===== src/rtl/fp_issue_ctrl_pkg.sv =====
// Shared definitions for the FP issue controller: op-bit positions, rounding
// mode encodings, exception flag positions, FSM encoding and small helpers.
package fp_issue_ctrl_pkg;

  localparam int OP_W = 17;

  // Bit positions inside the 17-bit decoded op vector
  localparam int OP_FMADD    = 16;
  localparam int OP_FMSUB    = 15;
  localparam int OP_FNMADD   = 14;
  localparam int OP_FNMSUB   = 13;
  localparam int OP_FADD     = 12;
  localparam int OP_FSUB     = 11;
  localparam int OP_FMUL     = 10;
  localparam int OP_FSGNJ    = 9;
  localparam int OP_FCMP     = 8;
  localparam int OP_FMAX     = 7;
  localparam int OP_FCLASS   = 6;
  localparam int OP_FMV_I2F  = 5;
  localparam int OP_FMV_F2I  = 4;
  localparam int OP_FCVT_I2F = 3;
  localparam int OP_FCVT_F2I = 2;
  localparam int OP_FCVT_HI  = 1;
  localparam int OP_FCVT_LO  = 0;

  // Rounding mode encodings
  localparam logic [2:0] RM_RNE = 3'd0;
  localparam logic [2:0] RM_RTZ = 3'd1;
  localparam logic [2:0] RM_RDN = 3'd2;
  localparam logic [2:0] RM_RUP = 3'd3;
  localparam logic [2:0] RM_RMM = 3'd4;
  localparam logic [2:0] RM_DYN = 3'd7;

  // Exception flag bit positions
  localparam int FLAG_NV = 4;
  localparam int FLAG_DZ = 3;
  localparam int FLAG_OF = 2;
  localparam int FLAG_UF = 1;
  localparam int FLAG_NX = 0;

  localparam logic [4:0] FLAGS_NV = 5'b10000;

  typedef enum logic [1:0] {
    ST_IDLE  = 2'd0,
    ST_ISSUE = 2'd1,
    ST_WAIT  = 2'd2,
    ST_RESP  = 2'd3
  } state_t;

  // A resolved rounding mode above RMM (5, 6 or a still-dynamic 7) is illegal
  function automatic logic rm_is_illegal(input logic [2:0] rm);
    return (rm > RM_RMM);
  endfunction

  // Operations whose result is written to the integer register file
  function automatic logic op_int_dest(input logic [OP_W-1:0] op);
    return op[OP_FCMP] | op[OP_FCLASS] | op[OP_FMV_F2I] | op[OP_FCVT_F2I];
  endfunction

endpackage


===== src/rtl/fp_fcsr.sv =====
// Floating-point CSR fields: dynamic rounding mode and sticky exception flags.
// A software write and a retiring instruction in the same cycle merge so the
// retiring instruction's flags are never lost.
module fp_fcsr
  import fp_issue_ctrl_pkg::*;
(
  input  logic       clock,
  input  logic       reset,
  input  logic       csr_we,
  input  logic [2:0] csr_wfrm,
  input  logic [4:0] csr_wfflags,
  input  logic       acc_en,
  input  logic [4:0] acc_flags,
  output logic [2:0] frm,
  output logic [4:0] fflags
);

  // frm/fflags registers with write/accumulate merge
  always_ff @(posedge clock or negedge reset) begin
    if (!reset) begin
      frm    <= RM_RNE;
      fflags <= 5'd0;
    end else if (csr_we) begin
      frm    <= csr_wfrm;
      fflags <= csr_wfflags | (acc_en ? acc_flags : 5'd0);
    end else if (acc_en) begin
      frm    <= frm;
      fflags <= fflags | acc_flags;
    end else begin
      frm    <= frm;
      fflags <= fflags;
    end
  end

endmodule


===== src/rtl/fp_issue_ctrl.sv =====
// Issue controller in front of fp_unit: accepts one instruction, resolves the
// rounding mode, pulses the unit enable, waits (bounded) for completion and
// hands the captured result to writeback.
module fp_issue_ctrl
  import fp_issue_ctrl_pkg::*;
#(
  parameter int TAG_W   = 5,
  parameter int TIMEOUT = 64
) (
  input  logic             clock,
  input  logic             reset,
  input  logic             in_valid,
  output logic             in_ready,
  input  logic [OP_W-1:0]  in_op,
  input  logic [31:0]      in_data1,
  input  logic [31:0]      in_data2,
  input  logic [31:0]      in_data3,
  input  logic [1:0]       in_fmt,
  input  logic [2:0]       in_rm,
  input  logic [TAG_W-1:0] in_tag,
  output logic [OP_W-1:0]  fpu_o_op,
  output logic [31:0]      fpu_o_data1,
  output logic [31:0]      fpu_o_data2,
  output logic [31:0]      fpu_o_data3,
  output logic [1:0]       fpu_o_fmt,
  output logic [2:0]       fpu_o_rm,
  output logic             fpu_o_enable,
  input  logic [31:0]      fpu_i_result,
  input  logic [4:0]       fpu_i_flags,
  input  logic             fpu_i_ready,
  output logic             out_valid,
  input  logic             out_ready,
  output logic [31:0]      out_result,
  output logic [4:0]       out_flags,
  output logic [TAG_W-1:0] out_tag,
  output logic             out_int_dest,
  output logic             out_err,
  input  logic             csr_we,
  input  logic [2:0]       csr_wfrm,
  input  logic [4:0]       csr_wfflags,
  output logic [2:0]       fcsr_frm,
  output logic [4:0]       fcsr_fflags
);

  localparam int CNT_W = $clog2(TIMEOUT) + 1;
  // The counter holds (cycles spent in WAIT - 1); the wait ends TIMEOUT cycles after enable
  localparam logic [CNT_W-1:0] CNT_LAST = CNT_W'(TIMEOUT - 2);
  localparam logic [CNT_W-1:0] CNT_MAX  = {CNT_W{1'b1}};

  state_t           state_r;
  state_t           state_s;
  logic [CNT_W-1:0] cnt_r;
  logic [2:0]       rm_res_s;
  logic             accept_s;
  logic             fpu_done_s;
  logic             timeout_s;
  logic             out_hs_s;

  assign in_ready = (state_r == ST_IDLE);

  // Rounding-mode resolution and per-cycle event decode
  always_comb begin
    rm_res_s = in_rm;
    if (in_rm == RM_DYN) begin
      rm_res_s = fcsr_frm;
    end else begin
      rm_res_s = in_rm;
    end
    accept_s   = (state_r == ST_IDLE) && in_valid;
    fpu_done_s = ((state_r == ST_ISSUE) || (state_r == ST_WAIT)) && fpu_i_ready;
    timeout_s  = (state_r == ST_WAIT) && !fpu_i_ready && (cnt_r == CNT_LAST);
    out_hs_s   = (state_r == ST_RESP) && out_ready;
  end

  // FSM next-state logic
  always_comb begin
    state_s = state_r;
    case (state_r)
      ST_IDLE: begin
        if (!in_valid) begin
          state_s = ST_IDLE;
        end else if (rm_is_illegal(rm_res_s)) begin
          state_s = ST_RESP;
        end else begin
          state_s = ST_ISSUE;
        end
      end
      ST_ISSUE: begin
        if (fpu_i_ready) begin
          state_s = ST_RESP;
        end else begin
          state_s = ST_WAIT;
        end
      end
      ST_WAIT: begin
        if (fpu_done_s || timeout_s) begin
          state_s = ST_RESP;
        end else begin
          state_s = ST_WAIT;
        end
      end
      ST_RESP: begin
        if (out_ready) begin
          state_s = ST_IDLE;
        end else begin
          state_s = ST_RESP;
        end
      end
      default: state_s = ST_IDLE;
    endcase
  end

  // FSM state register
  always_ff @(posedge clock or negedge reset) begin
    if (!reset) begin
      state_r <= ST_IDLE;
    end else begin
      state_r <= state_s;
    end
  end

  // Wait-cycle counter: cleared in ISSUE, saturating in WAIT
  always_ff @(posedge clock or negedge reset) begin
    if (!reset) begin
      cnt_r <= {CNT_W{1'b0}};
    end else if (state_r == ST_ISSUE) begin
      cnt_r <= {CNT_W{1'b0}};
    end else if ((state_r == ST_WAIT) && (cnt_r != CNT_MAX)) begin
      cnt_r <= cnt_r + CNT_W'(1);
    end else begin
      cnt_r <= cnt_r;
    end
  end

  // fp_unit bundle and writeback result registers
  always_ff @(posedge clock or negedge reset) begin
    if (!reset) begin
      fpu_o_op     <= {OP_W{1'b0}};
      fpu_o_data1  <= 32'd0;
      fpu_o_data2  <= 32'd0;
      fpu_o_data3  <= 32'd0;
      fpu_o_fmt    <= 2'd0;
      fpu_o_rm     <= 3'd0;
      fpu_o_enable <= 1'b0;
      out_valid    <= 1'b0;
      out_result   <= 32'd0;
      out_flags    <= 5'd0;
      out_tag      <= {TAG_W{1'b0}};
      out_int_dest <= 1'b0;
      out_err      <= 1'b0;
    end else begin
      fpu_o_enable <= 1'b0;
      if (accept_s) begin
        out_tag      <= in_tag;
        out_int_dest <= op_int_dest(in_op);
        if (rm_is_illegal(rm_res_s)) begin
          // Unit is bypassed entirely: respond with an invalid-operation error
          out_valid  <= 1'b1;
          out_err    <= 1'b1;
          out_result <= 32'd0;
          out_flags  <= FLAGS_NV;
        end else begin
          fpu_o_op     <= in_op;
          fpu_o_data1  <= in_data1;
          fpu_o_data2  <= in_data2;
          fpu_o_data3  <= in_data3;
          fpu_o_fmt    <= in_fmt;
          fpu_o_rm     <= rm_res_s;
          fpu_o_enable <= 1'b1;
        end
      end else if (fpu_done_s) begin
        out_valid  <= 1'b1;
        out_err    <= 1'b0;
        out_result <= fpu_i_result;
        out_flags  <= fpu_i_flags;
      end else if (timeout_s) begin
        out_valid  <= 1'b1;
        out_err    <= 1'b1;
        out_result <= 32'd0;
        out_flags  <= 5'd0;
      end else if (out_hs_s) begin
        out_valid <= 1'b0;
        fpu_o_op  <= {OP_W{1'b0}};
      end
    end
  end

  fp_fcsr u_fcsr (
    .clock       (clock),
    .reset       (reset),
    .csr_we      (csr_we),
    .csr_wfrm    (csr_wfrm),
    .csr_wfflags (csr_wfflags),
    .acc_en      (out_hs_s),
    .acc_flags   (out_flags),
    .frm         (fcsr_frm),
    .fflags      (fcsr_fflags)
  );

endmodule


===== config.mk =====
export PLATFORM = ihp-sg13g2
export DESIGN_NAME = fp_issue_ctrl
export DESIGN_NICKNAME = d
export VERILOG_FILES = /design/src/rtl/fp_issue_ctrl_pkg.sv /design/src/rtl/fp_fcsr.sv /design/src/rtl/fp_issue_ctrl.sv
export SDC_FILE = /design/constraint.sdc
export NUM_CORES = 1
export LEC_CHECK = 0
export BUFFER_PORTS_ARGS = -buffer_cell sg13g2_buf_1
export CORE_MARGIN = 24
export CORE_UTILIZATION = 30
export CTS_CLUSTER_DIAMETER = 120
export CTS_CLUSTER_SIZE = 8
export DETAILED_ROUTE_END_ITERATION = 10
export GPL_TIMING_DRIVEN = 0
export SKIP_LAST_GASP = 1
export SLEW_MARGIN = 20
export SYNTH_ARGS = -nofsm -noshare
export SYNTH_HDL_FRONTEND = slang
export SYNTH_SLANG_ARGS = --single-unit

===== constraint.sdc =====
create_clock -name clock -period 2.7 [get_ports clock]
set_input_delay 0 -clock clock [delete_from_list [all_inputs] [get_ports clock]]
set_output_delay 0 -clock clock [all_outputs]
set_load 0.1 [all_outputs]

### Word level (Yosys, flattened, before mapping)

Cells that the tools add are included.

* word-level logic and storage cells: 89
* input port bits: 174
* flip-flop bits (word level): 181

* mux-type cells: 35
* add/subtract/negate cells: 1
* order comparisons: 1
* reductions and logical operators: 19
* bitwise logic cells: 6
* equal/unequal tests: 10

Operators by type and width (count)
* two-way mux 32 bit: 4
* two-way mux 17 bit: 5
* two-way mux 5 bit: 7
* two-way mux 7 bit: 2
* two-way mux 1 bit: 12
* OR 5 bit: 2
* case mux 2 bit (4 select lines): 1
* adder 7 x 1 -> 7 bit, second input constant: 1
* equality test 7 x 6 -> 1 bit, second input constant: 1
* != test 7 bit, second input constant: 1
* logical AND 1 bit: 6
* two-way mux 2 bit: 3
* != test 2 bit, second input constant: 3
* AND reduction 2 bit: 3
* nonzero test 2 bit: 3
* equality test 2 bit, second input constant: 2
* AND reduction 4 bit: 1
* nonzero test 4 bit: 1
* equality test 3 bit, second input constant: 1
* greater-than comparator 3 bit, second input constant: 1
* two-way mux 3 bit: 1
* OR 1 bit: 3
* nonzero test 3 bit: 1
* equality test 2 x 1 -> 1 bit, second input constant: 1
* 5 further kinds: 6

### Depth between registers and ports, before layout

Gate-level depths: netlist of run 1.

* depth in word-level cells: 6
* depth in mapped cells: 9
* depth with buffers taken out: 5

### Hierarchy

Synthesis of run 1 repeated with hierarchy kept, for this count alone.

* cells, all modules: 538
* area, all modules: 13524.5 um2

Modules (own cells, without submodules)
* fp_issue_ctrl: cells each 515, area an instance 12878.6 um2, times used 1, sequential area each 8475.1 um2
* fp_fcsr: cells each 23, area an instance 645.9 um2, times used 1, sequential area each 391.9 um2

### Worst setup path before layout of run 1

No wires, ideal clock.

* path type: register to register
* start: reg u_fcsr.frm[1]
* end: reg fpu_o_data2[0]
* clock period less this slack: 1.394 ns
* cell stages (with the launch flop): 9
* setup slack: 1.306 ns
* data arrival time: 1.268 ns
* required time: 2.574 ns
* path through: dfrbpq_1 o21ai_1 a21o_1 buf_1 nand2_2 buf_4 buf_16 buf_8 mux2_1

* longest elaborated chain between the ends: 4

Ends and longest elaborated chain
* start, declared: line fp_fcsr.sv:14 `output logic [2:0] frm,`
* start signal, assigned: line fp_fcsr.sv:24 `frm <= csr_wfrm;`
* start signal, assigned: line fp_fcsr.sv:27 `frm <= frm;`
* start signal, assigned: line fp_fcsr.sv:30 `frm <= frm;`
* two-way mux 3 bit: line fp_issue_ctrl.sv:64 `if (in_rm == RM_DYN) begin`
* greater-than comparator 3 bit: line fp_issue_ctrl_pkg.sv:52 `return (rm > RM_RMM);`
* inverter 1 bit (no line)
* AND reduction 2 bit (no line)
* end signal, assigned: line fp_issue_ctrl.sv:165 `fpu_o_data2 <= in_data2;`
* end, declared: line fp_issue_ctrl.sv:23 `output logic [31:0] fpu_o_data2,`

Every way passes these cells.
A chain may end at the register's enable or synchronous reset.

### Worst setup path after layout of run 1

* start: reg state_r[1]
* end: reg fpu_o_data2[7]

* longest elaborated chain between the ends: 3

Ends and longest elaborated chain
* start, declared: line fp_issue_ctrl.sv:50 `state_t state_r;`
* start signal, assigned: line fp_issue_ctrl.sv:118 `state_r <= state_s;`
* logical NOT 2 bit: line fp_issue_ctrl.sv:69 `accept_s = (state_r == ST_IDLE) && in_valid;`
* logical AND 1 bit: line fp_issue_ctrl.sv:69
* AND reduction 2 bit (no line)

Every way passes these cells.

==> reports/metrics.sh, run 1 <==
GR-USAGE-METAL4_PCT=0.219
NUMBER_OF_VIAS_PER_CELL_AFTER_DETAILED_ROUTING=6.09
SYNTH_LARGEST_AREA_CELL='sg13g2_dfrbpq_1'
POWER.DENSITY_CELL_AREA_mW_PER_MM2=685
LEAKAGE_nW=2010
NUM_ANTENNA_CELLS=0
GRT_PASS1_VIAS=9795
POST-ROUTE-MIN-PERIOD_NS=2.38
LARGEST_FAMILY_OF_LOGIC_CELLS_BY_SYNTHESIZED_AREA='simple AND/OR/NAND/NOR gates'
HOLD_VIOLATIONS=0
RR_WORST_DEPTH=13
POWER.SWITCHING_mW=7.52
TIMING.CRITICAL_PATH.ARRIVAL_NS=2.63
FIN_UTIL_PCT=45.3
GRT.OVERFLOW.TOTAL=0
INITIAL_CORE_UTIL_PCT=30.8
VIA_COUNT=9443
DRT_PASS1_ITERATIONS=5
MAX-CAP-VIOLATIONS=0
SYNTHFLOPTYPE='sg13g2_dfrbpq_1'
GROUTE.USAGE.OVERALL_PCT=8.98
VDD_IR_DROP_MAX_mV=12.3
WIRELENGTH_MM=55.7
SYNTH-COMPOUND-AREA-SHARE_PCT=11.0
PLACEDCELLCOUNT=1314
NUMBER_OF_GATES_RESIZED_AFTER_CTS=0
INTERNAL-POWER_mW=8.88
PLACEMENT.CELL_AREA_MM2=0.0195
HEIGHT_OF_THE_DIE_UM=281
SETUP_VIOL=0
POST-SYNTH-TOP-COUNT-CELL='sg13g2_dfrbpq_1'
CTS_BUFFERS=49
SEQ_TOTAL_AREA_YOSYS_PCT=54.5
COMB_POWER_SHARE_PCT=46.8
FINAL_CELL_COUNT_NO_FILL=1551
POWER.SWITCHING_FRACTION_PCT=45.8
IO_BUFFER_COUNT=345
GPL.FINAL_WEIGHTED_CONGESTION=0.597
TIGHTESTPINTRANSITION_NS=0.484
SYNTHSIMPLEGATEAREAFRAC_PCT=15.2
NUM_ROWS=60
VIOLATIONS='max-fanout violations'
DP_HPWL_MM=41.1
ANTENNA_FOUND_INITIAL=0
TRITONCTS='built'
TAPS=0
DRTANTENNAVIOLNETS=0
CTS_ROOT_BUFFER='sg13g2_buf_8'
POST_SYNTH.CELL_AREA_AVG_UM2=18.7
POST_SYNTH_MOST_FREQUENT_CELLS='181 x sg13g2_dfrbpq_1, 125 x sg13g2_mux2_1, 120 x sg13g2_o21ai_1'
CLKSLEWWORSTSETUPHOLDPATHS_NS=0.03
WORSTPATHMAXFANOUT=8
WORST_SLACK_PLACED_NS=0.307
POST-ROUTE-DRC-COUNT=0
P_SEQ_SHARE_PCT=36.5
SYNTHCELLS=869
SYNTH_SEQ_CELLS=181
FINCLKSKEW_NS=0.0165
CLOCK_POWER_SHARE_PCT=16.7
REPORT.FINAL.SLEW_VIOL_COUNT=0
DIE_W_UM=281
DRV_FANOUT=1
SYNTH.AREA.TOP_CELLS='sg13g2_dfrbpq_1 55%, sg13g2_mux2_1 14%, sg13g2_o21ai_1 6.7%'
CORE_MM2=0.0528
MAPPEDNETLISTNETS=1043
SETUP_TNS_NS=0
GLOBAL_ROUTE.USAGE.METAL3_PCT=13.6
FMAX_MHz=421
CTS.REPAIR_TIMING.SETUP_BUFFER_COUNT=0
SYNTHDISTINCTLIBCELLS=29
GRT-BUSIEST-LAYER='Metal2'
SYNTHXORXNORAREAFRAC_PCT=0.0892
CLOCK_NETWORK_LATENCY_TO_THE_LATER_PIN_OF_THE_WORST_SKEW_PAIR_NS=0.38
CRIT_PATH_END_KIND='flop'
DESIGN.DIE.AREA_MM2=0.0789
UNREPAIRED_SETUP_ENDPOINTS_AFTER_GLOBAL_ROUTING='false'
SETUP.WORST_PATH.CLASS='reg2reg'
HOLDWS_NS=0.0371
FIRST_PASS_GRT_WIRE_LENGTH_MM=80.5
FIN_TOTAL_PWR_mW=16.4
WORSTHOLDPATHTYPE='in2reg'
H-TREE-DEPTH=5
CLK_SINKS=181
FLOORPLAN.IO_PINS=347
TIMING.CRITICAL_PATH.REQUIRED_NS=2.95
FINAL_LAYOUT_SIZE_SUFFIX_GT1_SHARE_PCT=4.96
POSTLAYOUTSETUPSLACKWORST_NS=0.324
OUTCOME='finished, violations left'
GRT_START_MAX_NET_PINS=17
DRTITER0DRC=656
FINAL_DESIGN_AREA_NO_FILL_MM2=0.0239
WORST_SLEW_MARGIN_REL_PCT=80.7
FINAL_MIN_PERIOD_OVER_CLOCK_PERIOD_PCT=88.0
SYNTHESIS.AREA_MM2=0.0163
LAYOUT.NETS=1716
CRIT_PATH_START_KIND='flop'
MIN_DELAY_PATH_DEPTH=5
FLOW.AREA_GROWTH_FROM_SYNTHESIS_PCT=47.2
CTSLONGESTPATHBUFFERS=3
GLOBAL_ROUTE.USAGE.METAL2_PCT=23.1
YOSYS-MUX-AREA-FRACTION_PCT=13.9
POST_DRT_WL_PER_CELL_UM=35.9
YOSYS_TOP_CELL_AREA_SHARE_PCT=54.5
SYNTHESIS.YOSYS.WARNINGS=1
## registers in the layout (all words and copies together) (netlist names)
register / count
out_valid: 1
u_fcsr.frm: 3
fpu_o_data3: 32
out_err: 1
out_flags: 5
out_result: 32
state_r: 2
out_tag: 5
fpu_o_fmt: 2
fpu_o_op: 17
fpu_o_data2: 32
u_fcsr.fflags: 5
out_int_dest: 1
fpu_o_enable: 1
cnt_r: 7
fpu_o_rm: 3
fpu_o_data1: 32
## placed cells by master, fill, tap and decap left out
cell	Yosys	final
sg13g2_and3_1	2	2
sg13g2_buf_4	10	10
sg13g2_nand2_1	82	82
sg13g2_buf_16	1	17
sg13g2_nand2b_1	38	38
sg13g2_inv_1	14	25
sg13g2_buf_1	51	497
sg13g2_a22oi_1	39	39
sg13g2_dlygate4sd3_1	0	176
sg13g2_nor2b_1	6	6
sg13g2_and4_1	2	2
sg13g2_buf_8	5	38
sg13g2_nand3b_1	2	2
sg13g2_dfrbpq_1	181	181
sg13g2_nand3_1	78	78
sg13g2_a221oi_1	8	8
sg13g2_nor3_1	3	3
sg13g2_xor2_1	1	1
sg13g2_nand2_2	1	1
sg13g2_a21o_1	5	5
sg13g2_nor2_2	1	1
sg13g2_nor2_1	9	9
sg13g2_mux2_1	125	125
sg13g2_nand4_1	1	1
sg13g2_buf_2	10	10
sg13g2_and2_1	60	60
sg13g2_nor4_1	1	1
sg13g2_o21ai_1	120	120
sg13g2_or2_1	2	2
sg13g2_a21oi_1	11	11
## what timing repair did
item	4_1_cts	5_1_grt
endpoints found under the setup margin	0	0
hold buffers	176	0
endpoints found under the hold margin	170	0
## layout make-up
cell class / instances / area [um2]
clock inverter: 11 / 59.9
inverter: 14 / 76.2
clock buffer: 49 / 1500
timing repair buffer: 622 / 6110
buffer: 77 / 769
multi-input combinational: 597 / 6560
sequential: 181 / 8870
fill: 3000 / 28900
## cell families after synthesis
| family | Yosys count |
|---|---|
| AO/OA/AOI/OAI | 183 |
| AND/OR/NAND/NOR | 288 |
| XOR/XNOR | 1 |
| flip-flops | 181 |
| buffers and inverters | 91 |
| multiplexers | 125 |
## routing by layer
layer   part of all wire, %  wire length, um
Metal2                   54            30200
Metal5                0.034               19
Metal3                   42            23600
Metal4                  3.4             1910
## critical path, stage by stage, from the launching register on
cell	delay [ns]
sg13g2_dfrbpq_1	0.19
sg13g2_buf_8	0.08
sg13g2_buf_1	0.16
sg13g2_or2_1	0.13
sg13g2_buf_4	0.11
sg13g2_nor2_2	0.12
sg13g2_nand2_2	0.05
sg13g2_buf_4	0.09
sg13g2_buf_1	0.25
sg13g2_buf_16	0.15
sg13g2_buf_1	0.27
sg13g2_buf_8	0.16
sg13g2_buf_1	0.26
sg13g2_mux2_1	0.23
## power groups by stage
stage               sequential, mW  clock [mW]  combinational (mW)
global route                  6.08        2.91                8.02
global placement              6.01           0                7.27
CTS                           5.95        2.80                7.64
finish                        5.98        2.74                7.68
floorplan                     10.0           0                1.77
detailed placement            5.97           0                7.47
## final timing paths
kind,to,slack [ns],from
worst max-delay path,fpu_o_data2[7]$_DFFE_PN0P_,0.32,state_r[1]$_DFF_PN0_
worst min-delay path,out_result[31]$_DFFE_PN0P_,0.04,fpu_i_result[31]
worst max register to register,fpu_o_data2[7]$_DFFE_PN0P_,0.32,state_r[1]$_DFF_PN0_
worst min register to register,out_int_dest$_DFFE_PN0P_,0.28,out_int_dest$_DFFE_PN0P_
max in group asynchronous,out_result[29]$_DFFE_PN0P_,1.75,reset
min in group asynchronous,fpu_o_data3[30]$_DFFE_PN0P_,0.12,reset
(Power assumes the default switching activity.)
==> run 2, diff against run 1 <==
- PLACE_DENSITY: not set -> 0.57
==> reports/metrics.sh, run 2 (synthesized netlist as in run 1, its figures left out) <==
VDD_IR_DROP_MAX_mV=17.7
DRTITER0DRC=474
DRTANTENNAVIOLNETS=0
FINAL_CELL_COUNT_NO_FILL=1551
GROUTE.USAGE.OVERALL_PCT=8.74
POSTLAYOUTSETUPSLACKWORST_NS=0.607
WORST_SLEW_MARGIN_REL_PCT=80.6
CTS_ROOT_BUFFER='sg13g2_buf_8'
H-TREE-DEPTH=5
GRT.OVERFLOW.TOTAL=0
GRT_START_MAX_NET_PINS=17
HEIGHT_OF_THE_DIE_UM=281
RR_STARTPOINT='state_r[1]$_DFF_PN0_'
TRITONCTS='built'
IO_BUFFER_COUNT=345
CRIT_PATH_START='state_r[1]$_DFF_PN0_'
NUM_ROWS=60
POST-ROUTE-DRC-COUNT=0
LAYOUT_COMMONEST_CELL='sg13g2_buf_1'
WORST_SLACK_PLACED_NS=0.561
CLK_SINKS=181
CRIT_PATH_END_KIND='flop'
FIN_UTIL_PCT=45.3
NUM_ANTENNA_CELLS=0
POST-ROUTE-MIN-PERIOD_NS=2.09
FINAL_DESIGN_AREA_NO_FILL_MM2=0.0239
REG2REG_SLACK_NS=0.61
CTSLONGESTPATHBUFFERS=3
FIRST_PASS_GRT_WIRE_LENGTH_MM=78.0
VIA_COUNT=9293
TAPS=0
FMAX_MHz=478
CTS_BUFFERS=49
NUMBER_OF_VIAS_PER_CELL_AFTER_DETAILED_ROUTING=5.99
MIN_DELAY_PATH_DEPTH=5
DIE_W_UM=281
DESIGN.DIE.AREA_MM2=0.0789
WORST_HOLD_START='fpu_i_result[23]'
FLOW.AREA_GROWTH_FROM_SYNTHESIS_PCT=47.2
CLKSLEWWORSTSETUPHOLDPATHS_NS=0.03
OUTCOME='finished, violations left'
SETUP.WORST_PATH.CLASS='reg2reg'
INITIAL_CORE_UTIL_PCT=30.8
CTS.REPAIR_TIMING.SETUP_BUFFER_COUNT=0
LAYOUT.NETS=1716
TIGHTESTPINTRANSITION_NS=0.486
FLOORPLAN.IO_PINS=347
NUM-FILL-CELLS=3088
WORSTHOLDPATHTYPE='in2reg'
UNREPAIRED_SETUP_ENDPOINTS_AFTER_GLOBAL_ROUTING='false'
CORE_MM2=0.0528
TIMING.CRITICAL_PATH.REQUIRED_NS=2.95
MOST-COMMON-LAYOUT-CELLS='497 x sg13g2_buf_1, 181 x sg13g2_dfrbpq_1, 176 x sg13g2_dlygate4sd3_1'
SETUP_VIOL=0
POWER.DENSITY_CELL_AREA_mW_PER_MM2=682
CLOCK_NETWORK_LATENCY_TO_THE_LATER_PIN_OF_THE_WORST_SKEW_PAIR_NS=0.37
MAX-CAP-VIOLATIONS=0
FINAL_MIN_PERIOD_OVER_CLOCK_PERIOD_PCT=77.5
GRT_PASS1_VIAS=9518
ANTENNA_FOUND_INITIAL=0
LEAKAGE_nW=1990
CRIT_PATH_START_KIND='flop'
NUMBER_OF_GATES_RESIZED_AFTER_CTS=0
MIN_TO='out_result[23]$_DFFE_PN0P_'
POST_DRT_WL_PER_CELL_UM=35.1
PLACEMENT.CELL_AREA_MM2=0.0195
DP_HPWL_MM=41.2
PLACEDCELLCOUNT=1314
TIMING.CRITICAL_PATH.ARRIVAL_NS=2.34
GPL.FINAL_WEIGHTED_CONGESTION=0.585
WORSTREG2REGEND='fpu_o_data2[8]$_DFFE_PN0P_'
FINAL_LAYOUT_SIZE_SUFFIX_GT1_SHARE_PCT=4.96
HOLD_VIOLATIONS=0
VIOLATIONS='max-fanout violations'
DRV_FANOUT=1
DRT_PASS1_ITERATIONS=5
WIRELENGTH_MM=54.5
FINCLKSKEW_NS=0.00783
HOLDWS_NS=0.0399
WORSTPATHMAXFANOUT=8
RR_WORST_DEPTH=12
REPORT.FINAL.SLEW_VIOL_COUNT=0
==> run 2: cell counts in the layout (fill, tap and decap cells not counted) <==
Identical to the previous run, type by type.
==> run 2: layout make-up <==
class | count | area (um2) | share of cell area, %
Clock inverter | 11 | 59.9 | 0.250
Buffer | 77 | 769 | 3.21
Sequential cell | 181 | 8870 | 37.0
Multi-Input combinational cell | 597 | 6560 | 27.4
Clock buffer | 49 | 1500 | 6.28
Timing Repair Buffer | 622 | 6110 | 25.5
Inverter | 14 | 76.2 | 0.318
==> run 2: metrics by stage <==
step                power, mW  TNS (ns)
floorplan                11.8         0
global placement         13.3   -369.71
detailed placement       13.4         0
CTS                      16.4         0
global route             16.9         0
finish                   16.3         0
==> run 2: power by group <==
| group | internal, mW | switching [mW] |
|---|---|---|
| combinational | 1.72 | 5.94 |
| sequential | 5.39 | 0.551 |
| clock | 1.77 | 0.951 |
==> run 2: metal layers <==
metal / GRT usage [%] / up-vias / wire length [um]
Metal2: 22.9 / 4474 / 30000
Metal5: 0 / - / 32
Metal3: 13.0 / 276 / 22600
Metal1: - / 4539 / -
Metal4: 0.128 / 4 / 1800
==> run 2: worst max path at each step <==
| stage | endpoint | slack (ns) | depth (start not counted) |
|---|---|---|---|
| global route | fpu_o_data2[7]$_DFFE_PN0P_ | 0.45 | 12 |
| CTS | fpu_o_data2[7]$_DFFE_PN0P_ | 0.55 | 12 |
| global placement | fpu_o_data3[13]$_DFFE_PN0P_ | -2.17 | 1 |
| detailed placement | fpu_o_data2[12]$_DFFE_PN0P_ | 0.56 | 12 |
| finish | fpu_o_data2[8]$_DFFE_PN0P_ | 0.61 | 12 |
| floorplan | fpu_o_data2[0]$_DFFE_PN0P_ | 1.31 | 8 |
==> run 2: worst max-delay path, cell delays in order, from the launching register on <==
cell and delay (ns):
sg13g2_dfrbpq_1 0.18, sg13g2_buf_8 0.08, sg13g2_buf_1 0.15, sg13g2_or2_1 0.14, sg13g2_buf_4 0.09, sg13g2_nor2_2 0.27
sg13g2_nand2_2 0.09, sg13g2_buf_4 0.11, sg13g2_buf_16 0.08, sg13g2_buf_1 0.22, sg13g2_buf_8 0.15, sg13g2_buf_1 0.22
sg13g2_mux2_1 0.19
==> run 2: repair_timing <==
item	in CTS	in global routing
setup endpoints to repair	0	0
hold buffers	176	0
hold endpoints to repair	170	0
==> run 3, diff against run 2 <==
- PLACE_DENSITY: 0.57 -> 0.59
- clock period: 2.7 -> 1.9 ns (I/O delays scaled with it)
==> reports/metrics.sh, run 3 (synthesized netlist as in run 1, its figures left out) <==
DP_HPWL_MM=40.4
VDD_IR_DROP_MAX_mV=27.0
CRIT_PATH_START_KIND='flop'
DIE_W_UM=281
LAYOUT_COMMONEST_CELL='sg13g2_buf_1'
MAX_STAGE_DELAY_NS=0.24
LEAKAGE_nW=2010
VIOLATIONS='max-fanout violations'
POWER.SWITCHING_FRACTION_PCT=45.4
DRTITER0DRC=583
INITIAL_CORE_UTIL_PCT=30.8
POWER.DENSITY_CELL_AREA_mW_PER_MM2=968
OUTCOME='finished, violations left'
ANTENNA_FOUND_INITIAL=0
POST_DRT_WL_PER_CELL_UM=34.8
POST-ROUTE-DRC-COUNT=0
FMAX_MHz=577
IO_BUFFER_COUNT=345
POWER.SWITCHING_mW=10.5
MAX-CAP-VIOLATIONS=0
FINAL_CELL_COUNT_NO_FILL=1547
VIA_COUNT=9261
HOLD_VIOLATIONS=0
GRT_START_MAX_NET_PINS=17
CTSLONGESTPATHBUFFERS=3
REPORT.FINAL.SLEW_VIOL_COUNT=0
WORSTHOLDPATHTYPE='in2reg'
CLOCK_NETWORK_LATENCY_TO_THE_LATER_PIN_OF_THE_WORST_SKEW_PAIR_NS=0.37
DRTANTENNAVIOLNETS=0
FINCLKSKEW_NS=0.00452
CRIT_PATH_END_KIND='flop'
CORE_MM2=0.0528
POST-ROUTE-MIN-PERIOD_NS=1.73
FINAL_MIN_PERIOD_OVER_CLOCK_PERIOD_PCT=91.2
DRT_PASS1_ITERATIONS=5
FLOORPLAN.IO_PINS=347
WIRELENGTH_MM=53.8
FIRST_PASS_GRT_WIRE_LENGTH_MM=77.7
NUMBER_OF_BUFFER_AND_INVERTER_INSTANCES_ALONG_THE_WORST_SETUP_PATH=7
GRT_PASS1_VIAS=9762
GPL.FINAL_WEIGHTED_CONGESTION=0.590
DESIGN.DIE.AREA_MM2=0.0789
CTS_BUFFERS=49
GRT.OVERFLOW.TOTAL=0
CLKSLEWWORSTSETUPHOLDPATHS_NS=0.03
SETUP.WORST_PATH.CLASS='reg2reg'
PATH_COMMON_CELL='sg13g2_buf_4'
HEIGHT_OF_THE_DIE_UM=281
WORSTPATHMAXFANOUT=8
MOST-COMMON-LAYOUT-CELLS='488 x sg13g2_buf_1, 181 x sg13g2_dfrbpq_1, 173 x sg13g2_dlygate4sd3_1'
SETUP_VIOL=0
HOLDWS_NS=0.0231
CPLARGESTDELAYFAMILY='buffers and inverters'
UNREPAIRED_SETUP_ENDPOINTS_AFTER_GLOBAL_ROUTING='false'
WORST_SLEW_MARGIN_REL_PCT=81.0
CTS_ROOT_BUFFER='sg13g2_buf_8'
CPMAXSTAGEDELAYCELL='sg13g2_buf_1'
H-TREE-DEPTH=5
NUMBER_OF_VIAS_PER_CELL_AFTER_DETAILED_ROUTING=5.99
CLK_SINKS=181
PLACEDCELLCOUNT=1312
CP_CELL_SEQUENCE='buf_8 > buf_1 > or2_1 > buf_4 > nor2_2 > nand2_2 > buf_4 > buf_2 > buf_4 > buf_1 > mux2_1'
FLOW.AREA_GROWTH_FROM_SYNTHESIS_PCT=46.9
TAPS=0
COMB_POWER_SHARE_PCT=46.9
NUM_ROWS=60
GROUTE.USAGE.OVERALL_PCT=8.63
P_SEQ_SHARE_PCT=36.6
TRITONCTS='built'
FINAL_LAYOUT_SIZE_SUFFIX_GT1_SHARE_PCT=5.49
TIMING.CRITICAL_PATH.REQUIRED_NS=2.15
TIMING.CRITICAL_PATH.ARRIVAL_NS=1.98
INTERNAL-POWER_mW=12.6
TIGHTESTPINTRANSITION_NS=0.476
DRV_FANOUT=1
LAYOUT.NETS=1712
CLOCK_POWER_SHARE_PCT=16.5
NUM_ANTENNA_CELLS=0
==> run 3: stage by stage <==
stage / setup WS (ns) / power, mW / utilization [%] / setup TNS (ns) / area [um2]
after CTS: 0.0156 / 23.2 / 45.2 / 0 / 23900
after global placement: -2.78 / 18.9 / 35.6 / -488.85 / 18800
after detailed placement: -0.216 / 19.1 / 36.9 / -8.15 / 19500
after floorplan: 0.506 / 16.7 / - / 0 / 16300
after global routing: 0.0434 / 24.0 / 45.3 / 0 / 23900
final: 0.167 / 23.1 / 45.3 / 0 / 23900
==> run 3: repair_timing <==
item,CTS,global route
endpoints found under the hold margin,167,0
setup endpoints to repair,88,83
hold buffers,173,0
pin swaps,1,0
setup buffers,1,0
gates resized for setup,1,7
==> run 3: per-layer routing <==
metal	share of wire, %	vias up	GRT usage [%]	wire, um
Metal5	0.15	-	0	82
Metal4	3.4	11	0.352	1820
Metal3	42	281	12.8	22300
Metal2	55	4434	22.4	29600
Metal1	-	4535	-	-
==> run 3: worst paths after layout <==
path	startpoint	to	slack, ns	depth (start not counted)
setup / recovery	state_r[1]$_DFF_PN0_	fpu_o_op[4]$_DFFE_PN0P_	0.17	11
hold / removal	fpu_i_result[0]	out_result[0]$_DFFE_PN0P_	0.02	5
setup reg to reg	state_r[1]$_DFF_PN0_	fpu_o_op[4]$_DFFE_PN0P_	0.17	11
hold reg to reg	out_int_dest$_DFFE_PN0P_	out_int_dest$_DFFE_PN0P_	0.28	2
max in group asynchronous	reset	fpu_o_data2[2]$_DFFE_PN0P_	1.05	5
min in group asynchronous	reset	fpu_o_data1[6]$_DFFE_PN0P_	0.14	3
==> run 3: cell type report <==
| class | instances | area [um2] |
|---|---|---|
| Multi-Input combinational cell | 597 | 6560 |
| Clock buffer | 49 | 1500 |
| Clock inverter | 11 | 59.9 |
| Buffer | 77 | 769 |
| Fill cell | 3049 | 28900 |
| Timing Repair Buffer | 618 | 6070 |
| Inverter | 14 | 76.2 |
| Sequential cell | 181 | 8870 |
==> run 3: power by group through the flow <==
stage / Sequential [mW] / Clock (mW) / Combinational [mW]
final: 8.46 / 3.81 / 10.9
after global routing: 8.62 / 4.04 / 11.3
after CTS: 8.45 / 3.88 / 10.8
after detailed placement: 8.47 / 0 / 10.6
after global placement: 8.52 / 0 / 10.3
after floorplan: 14.2 / 0 / 2.52
==> run 3: worst min-delay path, delay by kind of cell <==
family / cells / cell delay, ns
AOI/OAI and AO/OA: 2 / 0.14
buffers and inverters: 1 / 0.07
and+or+nand+nor: 2 / 0.14
